[src/rtl/microsequencer_pkg.sv]
// Shared definitions for the microsequencer: next-state encodings, condition bit
// indices and microword field positions so the ROM word is sliced in one place.
package microsequencer_pkg;

   typedef enum logic [2:0] {
      NS_INC  = 3'b000,
      NS_JUMP = 3'b001,
      NS_DEC  = 3'b010,
      NS_CBR  = 3'b011,
      NS_CDEC = 3'b100,
      NS_WAIT = 3'b101,
      NS_CALL = 3'b110,
      NS_RET  = 3'b111
   } ns_sel_e;

   localparam int COND_TRUE = 0;
   localparam int COND_MOC  = 1;
   localparam int COND_PASS = 2;

   // 45-bit microword layout: sequencing fields in the low bits, datapath control above
   localparam int UW_W        = 45;
   localparam int UW_NS_LSB   = 0;
   localparam int UW_NS_W     = 3;
   localparam int UW_CSEL_LSB = 3;
   localparam int UW_CSEL_W   = 3;
   localparam int UW_CINV_BIT = 6;
   localparam int UW_CR_LSB   = 7;
   localparam int UW_CR_W     = 7;
   localparam int UW_CTRL_LSB = 14;
   localparam int UW_CTRL_W   = 31;

endpackage

[src/rtl/usq_ret_stack.sv]
// Microroutine return-address LIFO; top-of-stack is visible combinationally so a
// RET can redirect the sequencer in the same cycle.
module usq_ret_stack #(
   parameter int DEPTH = 4,
   parameter int W     = 7
) (
   input  logic                      clk,
   input  logic                      reset,
   input  logic                      push,
   input  logic                      pop,
   input  logic [W-1:0]              push_data,
   output logic [W-1:0]              top_data,
   output logic [$clog2(DEPTH):0]    depth,
   output logic                      full,
   output logic                      empty
);
   localparam int PW = $clog2(DEPTH);
   localparam logic [PW:0]   SP_ONE  = (PW+1)'(1);
   localparam logic [PW-1:0] PTR_ONE = PW'(1);

   logic [W-1:0] stack_mem [DEPTH];
   logic [PW:0]  sp_q, sp_d;

   assign full     = (sp_q == (PW+1)'(DEPTH));
   assign empty    = (sp_q == '0);
   assign depth    = sp_q;
   assign top_data = stack_mem[sp_q[PW-1:0] - PTR_ONE];

   always_comb begin
      sp_d = sp_q;
      if (push && !full) begin
         sp_d = sp_q + SP_ONE;
      end else if (pop && !empty) begin
         sp_d = sp_q - SP_ONE;
      end
   end

   always_ff @(posedge clk) begin
      if (reset) begin
         sp_q <= '0;
      end else begin
         sp_q <= sp_d;
      end
   end

   always_ff @(posedge clk) begin
      if (push && !full && !reset) begin
         stack_mem[sp_q[PW-1:0]] <= push_data;
      end
   end

endmodule

[src/rtl/microsequencer.sv]
// Next-address engine: registered microstore index, branch/decode mux, return
// stack control and a bounded wait on a selected condition.
module microsequencer
   import microsequencer_pkg::*;
#(
   parameter int            AW          = 7,
   parameter int            NCOND       = 8,
   parameter int            STACK_DEPTH = 4,
   parameter int            WAIT_LIMIT  = 255,
   parameter logic [AW-1:0] RESET_ADDR  = 7'h00,
   parameter logic [AW-1:0] TRAP_ADDR   = 7'h5F
) (
   input  logic                           clk,
   input  logic                           reset,
   input  logic [2:0]                     ns_sel,
   input  logic [2:0]                     cond_sel,
   input  logic                           cond_inv,
   input  logic [AW-1:0]                  cr_addr,
   input  logic [NCOND-1:0]               cond_in,
   input  logic [AW-1:0]                  dec_addr,
   input  logic                           hold,
   output logic [AW-1:0]                  index,
   output logic [$clog2(STACK_DEPTH):0]   stk_depth,
   output logic                           stk_err,
   output logic                           wait_to
);
   localparam int            CW       = $clog2(WAIT_LIMIT + 1);
   localparam logic [CW-1:0] CNT_LAST = CW'(WAIT_LIMIT - 1);
   localparam logic [CW-1:0] CNT_ONE  = CW'(1);
   localparam logic [AW-1:0] IDX_ONE  = AW'(1);

   logic [AW-1:0] index_q, index_d;
   logic [CW-1:0] cnt_q, cnt_d;
   logic          stk_err_q, stk_err_d;
   logic          wait_to_q, wait_to_d;
   logic          push, pop, stk_full, stk_empty;
   logic [AW-1:0] stk_top;
   logic [AW-1:0] inc;
   logic          c;

   assign inc = index_q + IDX_ONE;
   assign c   = cond_in[cond_sel] ^ cond_inv;

   always_comb begin
      index_d   = index_q;
      cnt_d     = '0;
      stk_err_d = stk_err_q;
      wait_to_d = 1'b0;
      push      = 1'b0;
      pop       = 1'b0;
      if (hold) begin
         cnt_d = cnt_q;
      end else begin
         case (ns_sel_e'(ns_sel))
            NS_INC:  index_d = inc;
            NS_JUMP: index_d = cr_addr;
            NS_DEC:  index_d = dec_addr;
            NS_CBR:  index_d = c ? cr_addr : inc;
            NS_CDEC: index_d = c ? cr_addr : dec_addr;
            NS_WAIT: begin
               if (c) begin
                  index_d = inc;
               end else if (cnt_q == CNT_LAST) begin
                  // Timeout leaves the return stack untouched
                  index_d   = TRAP_ADDR;
                  wait_to_d = 1'b1;
               end else begin
                  cnt_d = cnt_q + CNT_ONE;
               end
            end
            NS_CALL: begin
               index_d = cr_addr;
               if (stk_full) stk_err_d = 1'b1;
               else          push      = 1'b1;
            end
            NS_RET: begin
               if (stk_empty) begin
                  index_d   = RESET_ADDR;
                  stk_err_d = 1'b1;
               end else begin
                  index_d = stk_top;
                  pop     = 1'b1;
               end
            end
            default: index_d = inc;
         endcase
      end
   end

   always_ff @(posedge clk) begin
      if (reset) begin
         index_q   <= RESET_ADDR;
         cnt_q     <= '0;
         stk_err_q <= 1'b0;
         wait_to_q <= 1'b0;
      end else begin
         index_q   <= index_d;
         cnt_q     <= cnt_d;
         stk_err_q <= stk_err_d;
         wait_to_q <= wait_to_d;
      end
   end

   usq_ret_stack #(
      .DEPTH (STACK_DEPTH),
      .W     (AW)
   ) u_ret_stack (
      .clk       (clk),
      .reset     (reset),
      .push      (push),
      .pop       (pop),
      .push_data (inc),
      .top_data  (stk_top),
      .depth     (stk_depth),
      .full      (stk_full),
      .empty     (stk_empty)
   );

   assign index   = index_q;
   assign stk_err = stk_err_q;
   assign wait_to = wait_to_q;

endmodule

[config.mk]
export PLATFORM = ihp-sg13g2
export DESIGN_NAME = microsequencer
export DESIGN_NICKNAME = d
export VERILOG_FILES = /design/src/rtl/microsequencer_pkg.sv /design/src/rtl/usq_ret_stack.sv /design/src/rtl/microsequencer.sv
export SDC_FILE = /design/constraint.sdc
export NUM_CORES = 1
export LEC_CHECK = 0
export ABC_AREA = 1
export ABC_CLOCK_PERIOD_IN_PS = 1500
export BUFFER_PORTS_ARGS = -buffer_cell sg13g2_buf_1
export CORE_MARGIN = 20
export CORE_UTILIZATION = 55
export CTS_CLUSTER_DIAMETER = 40
export DETAILED_ROUTE_END_ITERATION = 10
export GPL_ROUTABILITY_DRIVEN = 1
export PLACE_DENSITY_LB_ADDON = 0.25
export SLEW_MARGIN = 25
export SYNTH_ARGS = -nofsm -noshare
export SYNTH_HDL_FRONTEND = slang
export SYNTH_SLANG_ARGS = --single-unit
[constraint.sdc]
create_clock -name clk -period 1.5 [get_ports clk]
set_clock_uncertainty 0.15 [all_clocks]
set_input_delay 0.15 -clock clk [delete_from_list [all_inputs] [get_ports clk]]
set_output_delay 0.15 -clock clk [all_outputs]
set_load 0.02 [all_outputs]
[Word level (Yosys, flattened, before mapping)]
Memory sizes are Yosys's and may differ from the RTL's.
Cells that the tools add are included.
Word-level totals
  register bits: 20
  bits in writable memories: 28
  input port bits: 32
  output and inout bits: 12
  logic and storage cells: 66
  memories kept: 1
Cells by class
  $add $sub $neg: 5
  magnitude comparators: 1
  equal/unequal tests: 12
  muxes and demuxes: 25
  bitwise operators: 3
  reduce and logical (&&, ||, !) cells: 14
Memory list
  u_ret_stack.stack_mem: depth 4, width 7, rd ports 1, clocked after Yosys merged registers in 0, wr ports 1, line usq_ret_stack.sv:21  | logic [W-1:0] stack_mem [DEPTH];
Operator list (count)
  7-bit one-hot mux with 7 select lines: 1
  7-bit 2-to-1 mux: 5
  8-bit 2-to-1 mux: 3
  3-bit == test, second input constant: 5
  1-bit 2-to-1 mux: 12
  8-bit by 1-bit adder with 8-bit output, second input constant: 1
  8-bit == test, second input constant: 1
  7-bit by 1-bit adder with 7-bit output, second input constant: 1
  3-bit by 2-bit == test with 1-bit output, second input constant: 2
  3-bit logical NOT: 2
  3-bit 2-to-1 mux: 2
  3-bit by 4-bit < comparator with 1-bit output, second input constant: 1
  2-bit by 1-bit != test with 1-bit output, second input constant: 2
  4-bit AND reduction: 1
  2-bit nonzero test: 2
  4-bit OR reduction: 1
  3-bit by 1-bit adder with 3-bit output, second input constant: 1
  1-bit binary-select mux with 3-bit select: 1
  3-bit by 1-bit == test with 1-bit output, second input constant: 1
  1-bit logical AND: 3
  1-bit logical NOT: 3
  3-bit != test, second input constant: 1
  3-bit by 1-bit subtractor with 3-bit output, second input constant: 1
  1-bit NOT: 2
  other kinds (5): 5

[Depth between registers and ports, before layout]
  depth after elaboration: 8
  mapped depth: 13
  depth with buffers taken out: 13

[Cells and area by module]
Synthesis repeated with hierarchy kept, for this count alone.
Second synthesis, totals
  cells, all modules: 377
  area, all modules: 5135.9 um^2
Modules (own cells, without submodules)
  usq_ret_stack: times used 1, cells each 159, area each 2606.8 um^2, sequential area each 1518.7 um^2
  microsequencer: times used 1, cells each 218, area each 2529.1 um^2, sequential area each 832.8 um^2

[Worst setup path before layout]
Ideal clock, no wire load.
  path kind: reg2reg
  start point: reg u_ret_stack.sp_q[0] (netlist: u_ret_stack.depth[0])
  end point: mem u_ret_stack.stack_mem[3][3]
  setup time: 0.122 ns
  arrival time: 1.113 ns
  required time: 1.228 ns
  setup slack: 0.114 ns
  stages on the path, launching flop included: 9
  path buffers: 1
  period minus slack after synthesis: 1.386 ns
  cells stage by stage: dfrbpq_1 -> nor2_2 -> inv_2 -> o21ai_1 -> nor2_2 -> nand2_2 -> nor2_1 -> buf_4 -> mux2_1
Between the ends
  cells in the longest elaborated chain, start to end: 8
  elaborated cells between the ends (all ways): 9
  those cells by class: eq/ne (1); mux (5); reduce/logical (3)
Ends and longest elaborated chain
  start, declared: line usq_ret_stack.sv:22  | logic [PW:0] sp_q, sp_d;
  start signal, assigned: line usq_ret_stack.sv:42  | sp_q <= sp_d;
  3-bit == test: line usq_ret_stack.sv:24  | assign full = (sp_q == (PW+1)'(DEPTH));
  1-bit 2-to-1 mux: line microsequencer.sv:73  | if (stk_full) stk_err_d = 1'b1;
  1-bit 2-to-1 mux: line microsequencer.sv:54  | case (ns_sel_e'(ns_sel))
  1-bit 2-to-1 mux: line microsequencer.sv:51  | if (hold) begin
  1-bit logical AND (2 in a row): line usq_ret_stack.sv:47  | if (push && !full && !reset) begin
  1-bit 2-to-1 mux: line usq_ret_stack.sv:47
  1-bit 2-to-1 mux (implied by the code): line usq_ret_stack.sv:48  | stack_mem[sp_q[PW-1:0]] <= push_data;
  end, declared: line usq_ret_stack.sv:21
Several ways; a longest one is shown, not always the timed one.

[Final worst setup path]
  start point: reg u_ret_stack.sp_q[1] (netlist: u_ret_stack.depth[1])
  end point: reg index_q[0] (netlist: index[0])
Between the ends
  cells in the longest elaborated chain, start to end: 4
  elaborated cells between the ends (all ways): 5
  those cells by class: add/sub (1); mux (2); reduce/logical (1); memory (1)
Ends and longest elaborated chain
  2-bit by 1-bit subtractor with 2-bit output: line usq_ret_stack.sv:27  | assign top_data = stack_mem[sp_q[PW-1:0] - PTR_ONE];
  memory read 4 x 7 bit
  7-bit 2-to-1 mux (*): line microsequencer.sv:77  | if (stk_empty) begin
  7-bit one-hot mux with 7 select lines (*): line microsequencer.sv:54
  end signal, assigned: line microsequencer.sv:97  | index_q <= index_d;
  end, declared: line microsequencer.sv:32  | logic [AW-1:0] index_q, index_d;
Mark *: on every way between the ends. The rest lies on a longest branch, timed or not.
A chain may end at the register's enable or synchronous reset.

==> impl_metrics.yaml <==
status:
  outcome: "finished clean"
floorplan:
  dieArea_mm2: 0.0183
  core_area_mm2: 0.00862
  io_pins: 44
  num_rows: 24
  die_w_um: 135
  start_util_pct: 58.0
  n_tap_cell: 0
  die_h_um: 135
logic_synthesis:
  synth_xor_area_share_pct: 2.61
  syn_area_per_cell_um2: 14.8
  ys_seq_area_share_pct: 47.0
  synthDistinctLibCells: 30
  yosys_warnings: 1
  synth-simple-area-share_pct: 25.3
  syn_inst: 337
  synth_compound_area_share_pct: 13.7
  synthMuxAreaShare_pct: 4.35
  synth_area_mm2: 0.00500
  ys_seq_elements: 48
  synth_comb_area_leader: "simple AND/OR/NAND/NOR gates"
grt:
  antenna_found_initial: 0
  grt_pass1_wl_um: 15700
  grt_max_degree: 9
  grt.overflow.total: 0
  grt_usage_pct: 7.87
  grt_pass1_vias: 2535
min_path:
  min_path_type: "in2reg"
  hold_depth: 5
job:
  drv_cap: 0
sta:
  tightest_slew_ns: 0.314
  period_share_pct: 93.3
  setup_viol_count_final: 0
  max_freq_mhz: 715
  slew_headroom_pct: 87.5
  hold_violations: 0
  drv_fanout: 0
  tns_ns: 0
  slew_violations: 0
  grt_setup_unrepaired: "no"
  layout_min_cycle_time_ns: 1.40
placed_design:
  io_buffers: 43
  place_inst: 451
  gp_congestion: 0.498
  dp_hpwl_um: 8060
route:
  dr.pass1.iters: 5
  drtAntennaViolNets: 0
  wl_metal2_um: 5220
  dr_total_vias: 2619
  wl_um: 9960
  wl_metal3_um: 4230
  drcViolationCount: 0
  drt_iter0_drc: 176
  avgViaCountPerCell: 5.57
  wl_per_cell_um: 21.2
  wl_metal4_um: 473
cts:
  insertion_delay_ns: 0.23
  clk_pin_slew_ns: 0.05
  cts_tree: "done"
  cts_root_buf: "buf_4"
  cts_num_sinks: 48
  clk_path_buf_depth: 2
  htreeDepth: 3
  numCtsBuffers: 9
layout:
  multi_input_area_mm2: 0.00230
  finalNetCount: 504
  ff_latch_area_mm2: 0.00235
  drive_above_1_share_pct: 8.09
  syn2layout_area_growth_pct: 20.5
  antenna_cells: 0
  layout_common_cells: "buf_1, nand2_1, tiehi"
  num-fill-cells: 436
  final_common_cell: "buf_1"
  stdcell_count: 470
setup_path:
  cp_common_cell: "nor2_1"
  max_stage_delay_ns: 0.22
  cp.required_ns: 1.47
  path_cells: "nor2_2 -> inv_2 -> o21ai_1 -> buf_2 -> a21oi_1 -> nor3_1 -> nand3_1 -> nor2_1 -> nor2_1"
  cp-start-kind: "flop"
  reg2regPathDepth: 9
  worstSetupPathType: "reg2reg"
  cp_max_fo: 6
  crit_path_end_kind: "flop"
  crit_slowest_cell: "dfrbpq_1"
  critPathArrivalTime_ns: 1.37
power_and_ir_drop:
  leakage_nw: 187
  powerDensity_mw_per_mm2: 437
  peakVddDrop_mv: 6.22
## registers in the layout, indices dropped and copies added (netlist names)
register               count
u_ret_stack.stack_mem     28
cnt_q                      8
index                      7
u_ret_stack.depth          3
stk_err                    1
wait_to                    1
## through the flow
| step | cell area (µm²) | total power (W) | utilization [%] | hold slack, ns | worst slack (ns) |
|---|---|---|---|---|---|
| 4_1_cts | 5970 | 0.00264 | 69.3 | 0.0203 | 0.0429 |
| 6_report | 6030 | 0.00263 | 69.9 | 0.0335 | 0.101 |
| 3_3_place_gp | 5790 | 0.00215 | 67.2 | 0.129 | 0.0436 |
| 5_1_grt | 6030 | 0.00273 | 69.9 | 0.0218 | 0.0355 |
| 2_1_floorplan | 5340 | 0.00205 | - | 0.0527 | 0.114 |
| 3_5_place_dp | 5790 | 0.00215 | 67.2 | 0.133 | -0.0263 |
## per-layer routing
layer / vias to the layer above / share of wire (%) / global-route usage [%]
Metal1: 1381 / - / -
Metal2: 1137 / 52 / 20.5
Metal3: 96 / 42 / 12.0
Metal4: 5 / 4.7 / 0
Metal5: - / 0.37 / 0
## cells in the mapped netlist, drive strengths merged
| cell type | n | share of area [%] |
|---|---|---|
| nand2 | 64 | 9.9 |
| dfrbpq | 48 | 47 |
| inv | 40 | 4.7 |
| nor2 | 35 | 5.5 |
| o21ai | 29 | 5.3 |
| a21oi | 25 | 4.6 |
| nand3 | 17 | 3.1 |
| nor3 | 16 | 3.2 |
| a22oi | 14 | 3.0 |
| mux2 | 12 | 4.4 |
| nor2b | 10 | 1.9 |
| xnor2 | 7 | 2.0 |
| buf | 6 | 2.2 |
| nand4 | 3 | 0.65 |
| a21o | 2 | 0.51 |
| and3 | 2 | 0.51 |
| nand2b | 2 | 0.36 |
| xor2 | 2 | 0.58 |
| a221oi | 1 | 0.29 |
| nor4 | 1 | 0.22 |
| tiehi | 1 | 0.15 |
## final timing paths
kind / startpoint / endpoint / slack [ns]
max: u_ret_stack.depth[1] / index[0] / 0.10
min: cr_addr[2] / index[2] / 0.03
max reg2reg: u_ret_stack.depth[1] / index[0] / 0.10
min reg2reg: u_ret_stack.stack_mem[0][0] / u_ret_stack.stack_mem[0][0] / 0.15
## cells by family (layout without fill, tap and decap cells)
group / count (synthesis) / after routing
buf+inv: 46 / 132
mux: 12 / 12
other cells: 1 / 48
compound gates: 71 / 71
simple gates: 150 / 150
xor+xnor: 9 / 9
flops: 48 / 48
## critical path: cells and delay by family (launching register included)
kind	cells	cell delay [ns]
flops	1	0.22
compound gates	2	0.26
buf+inv	2	0.22
simple gates	5	0.44
## report_power, final
group,switching [W],internal [W]
Sequential,0.0000307,0.00182
Combinational,0.000177,0.000111
Clock,0.000267,0.000221
## final cells by class
class | instances | share of cell area [%]
clock buffers | 9 | 2.17
inverters | 40 | 3.88
multi-input cells | 242 | 38.2
flip-flops and latches | 48 | 39.1
tie cells | 48 | 5.78
repair buffers | 83 | 10.9
## what timing repair did
action	in CTS	in global routing
gates resized for setup	0	2
setup buffers	0	7
hold endpoints to repair	2	0
setup endpoints to repair	0	6
hold buffers	3	0
Note: power is estimated with default switching activity, not from simulation.
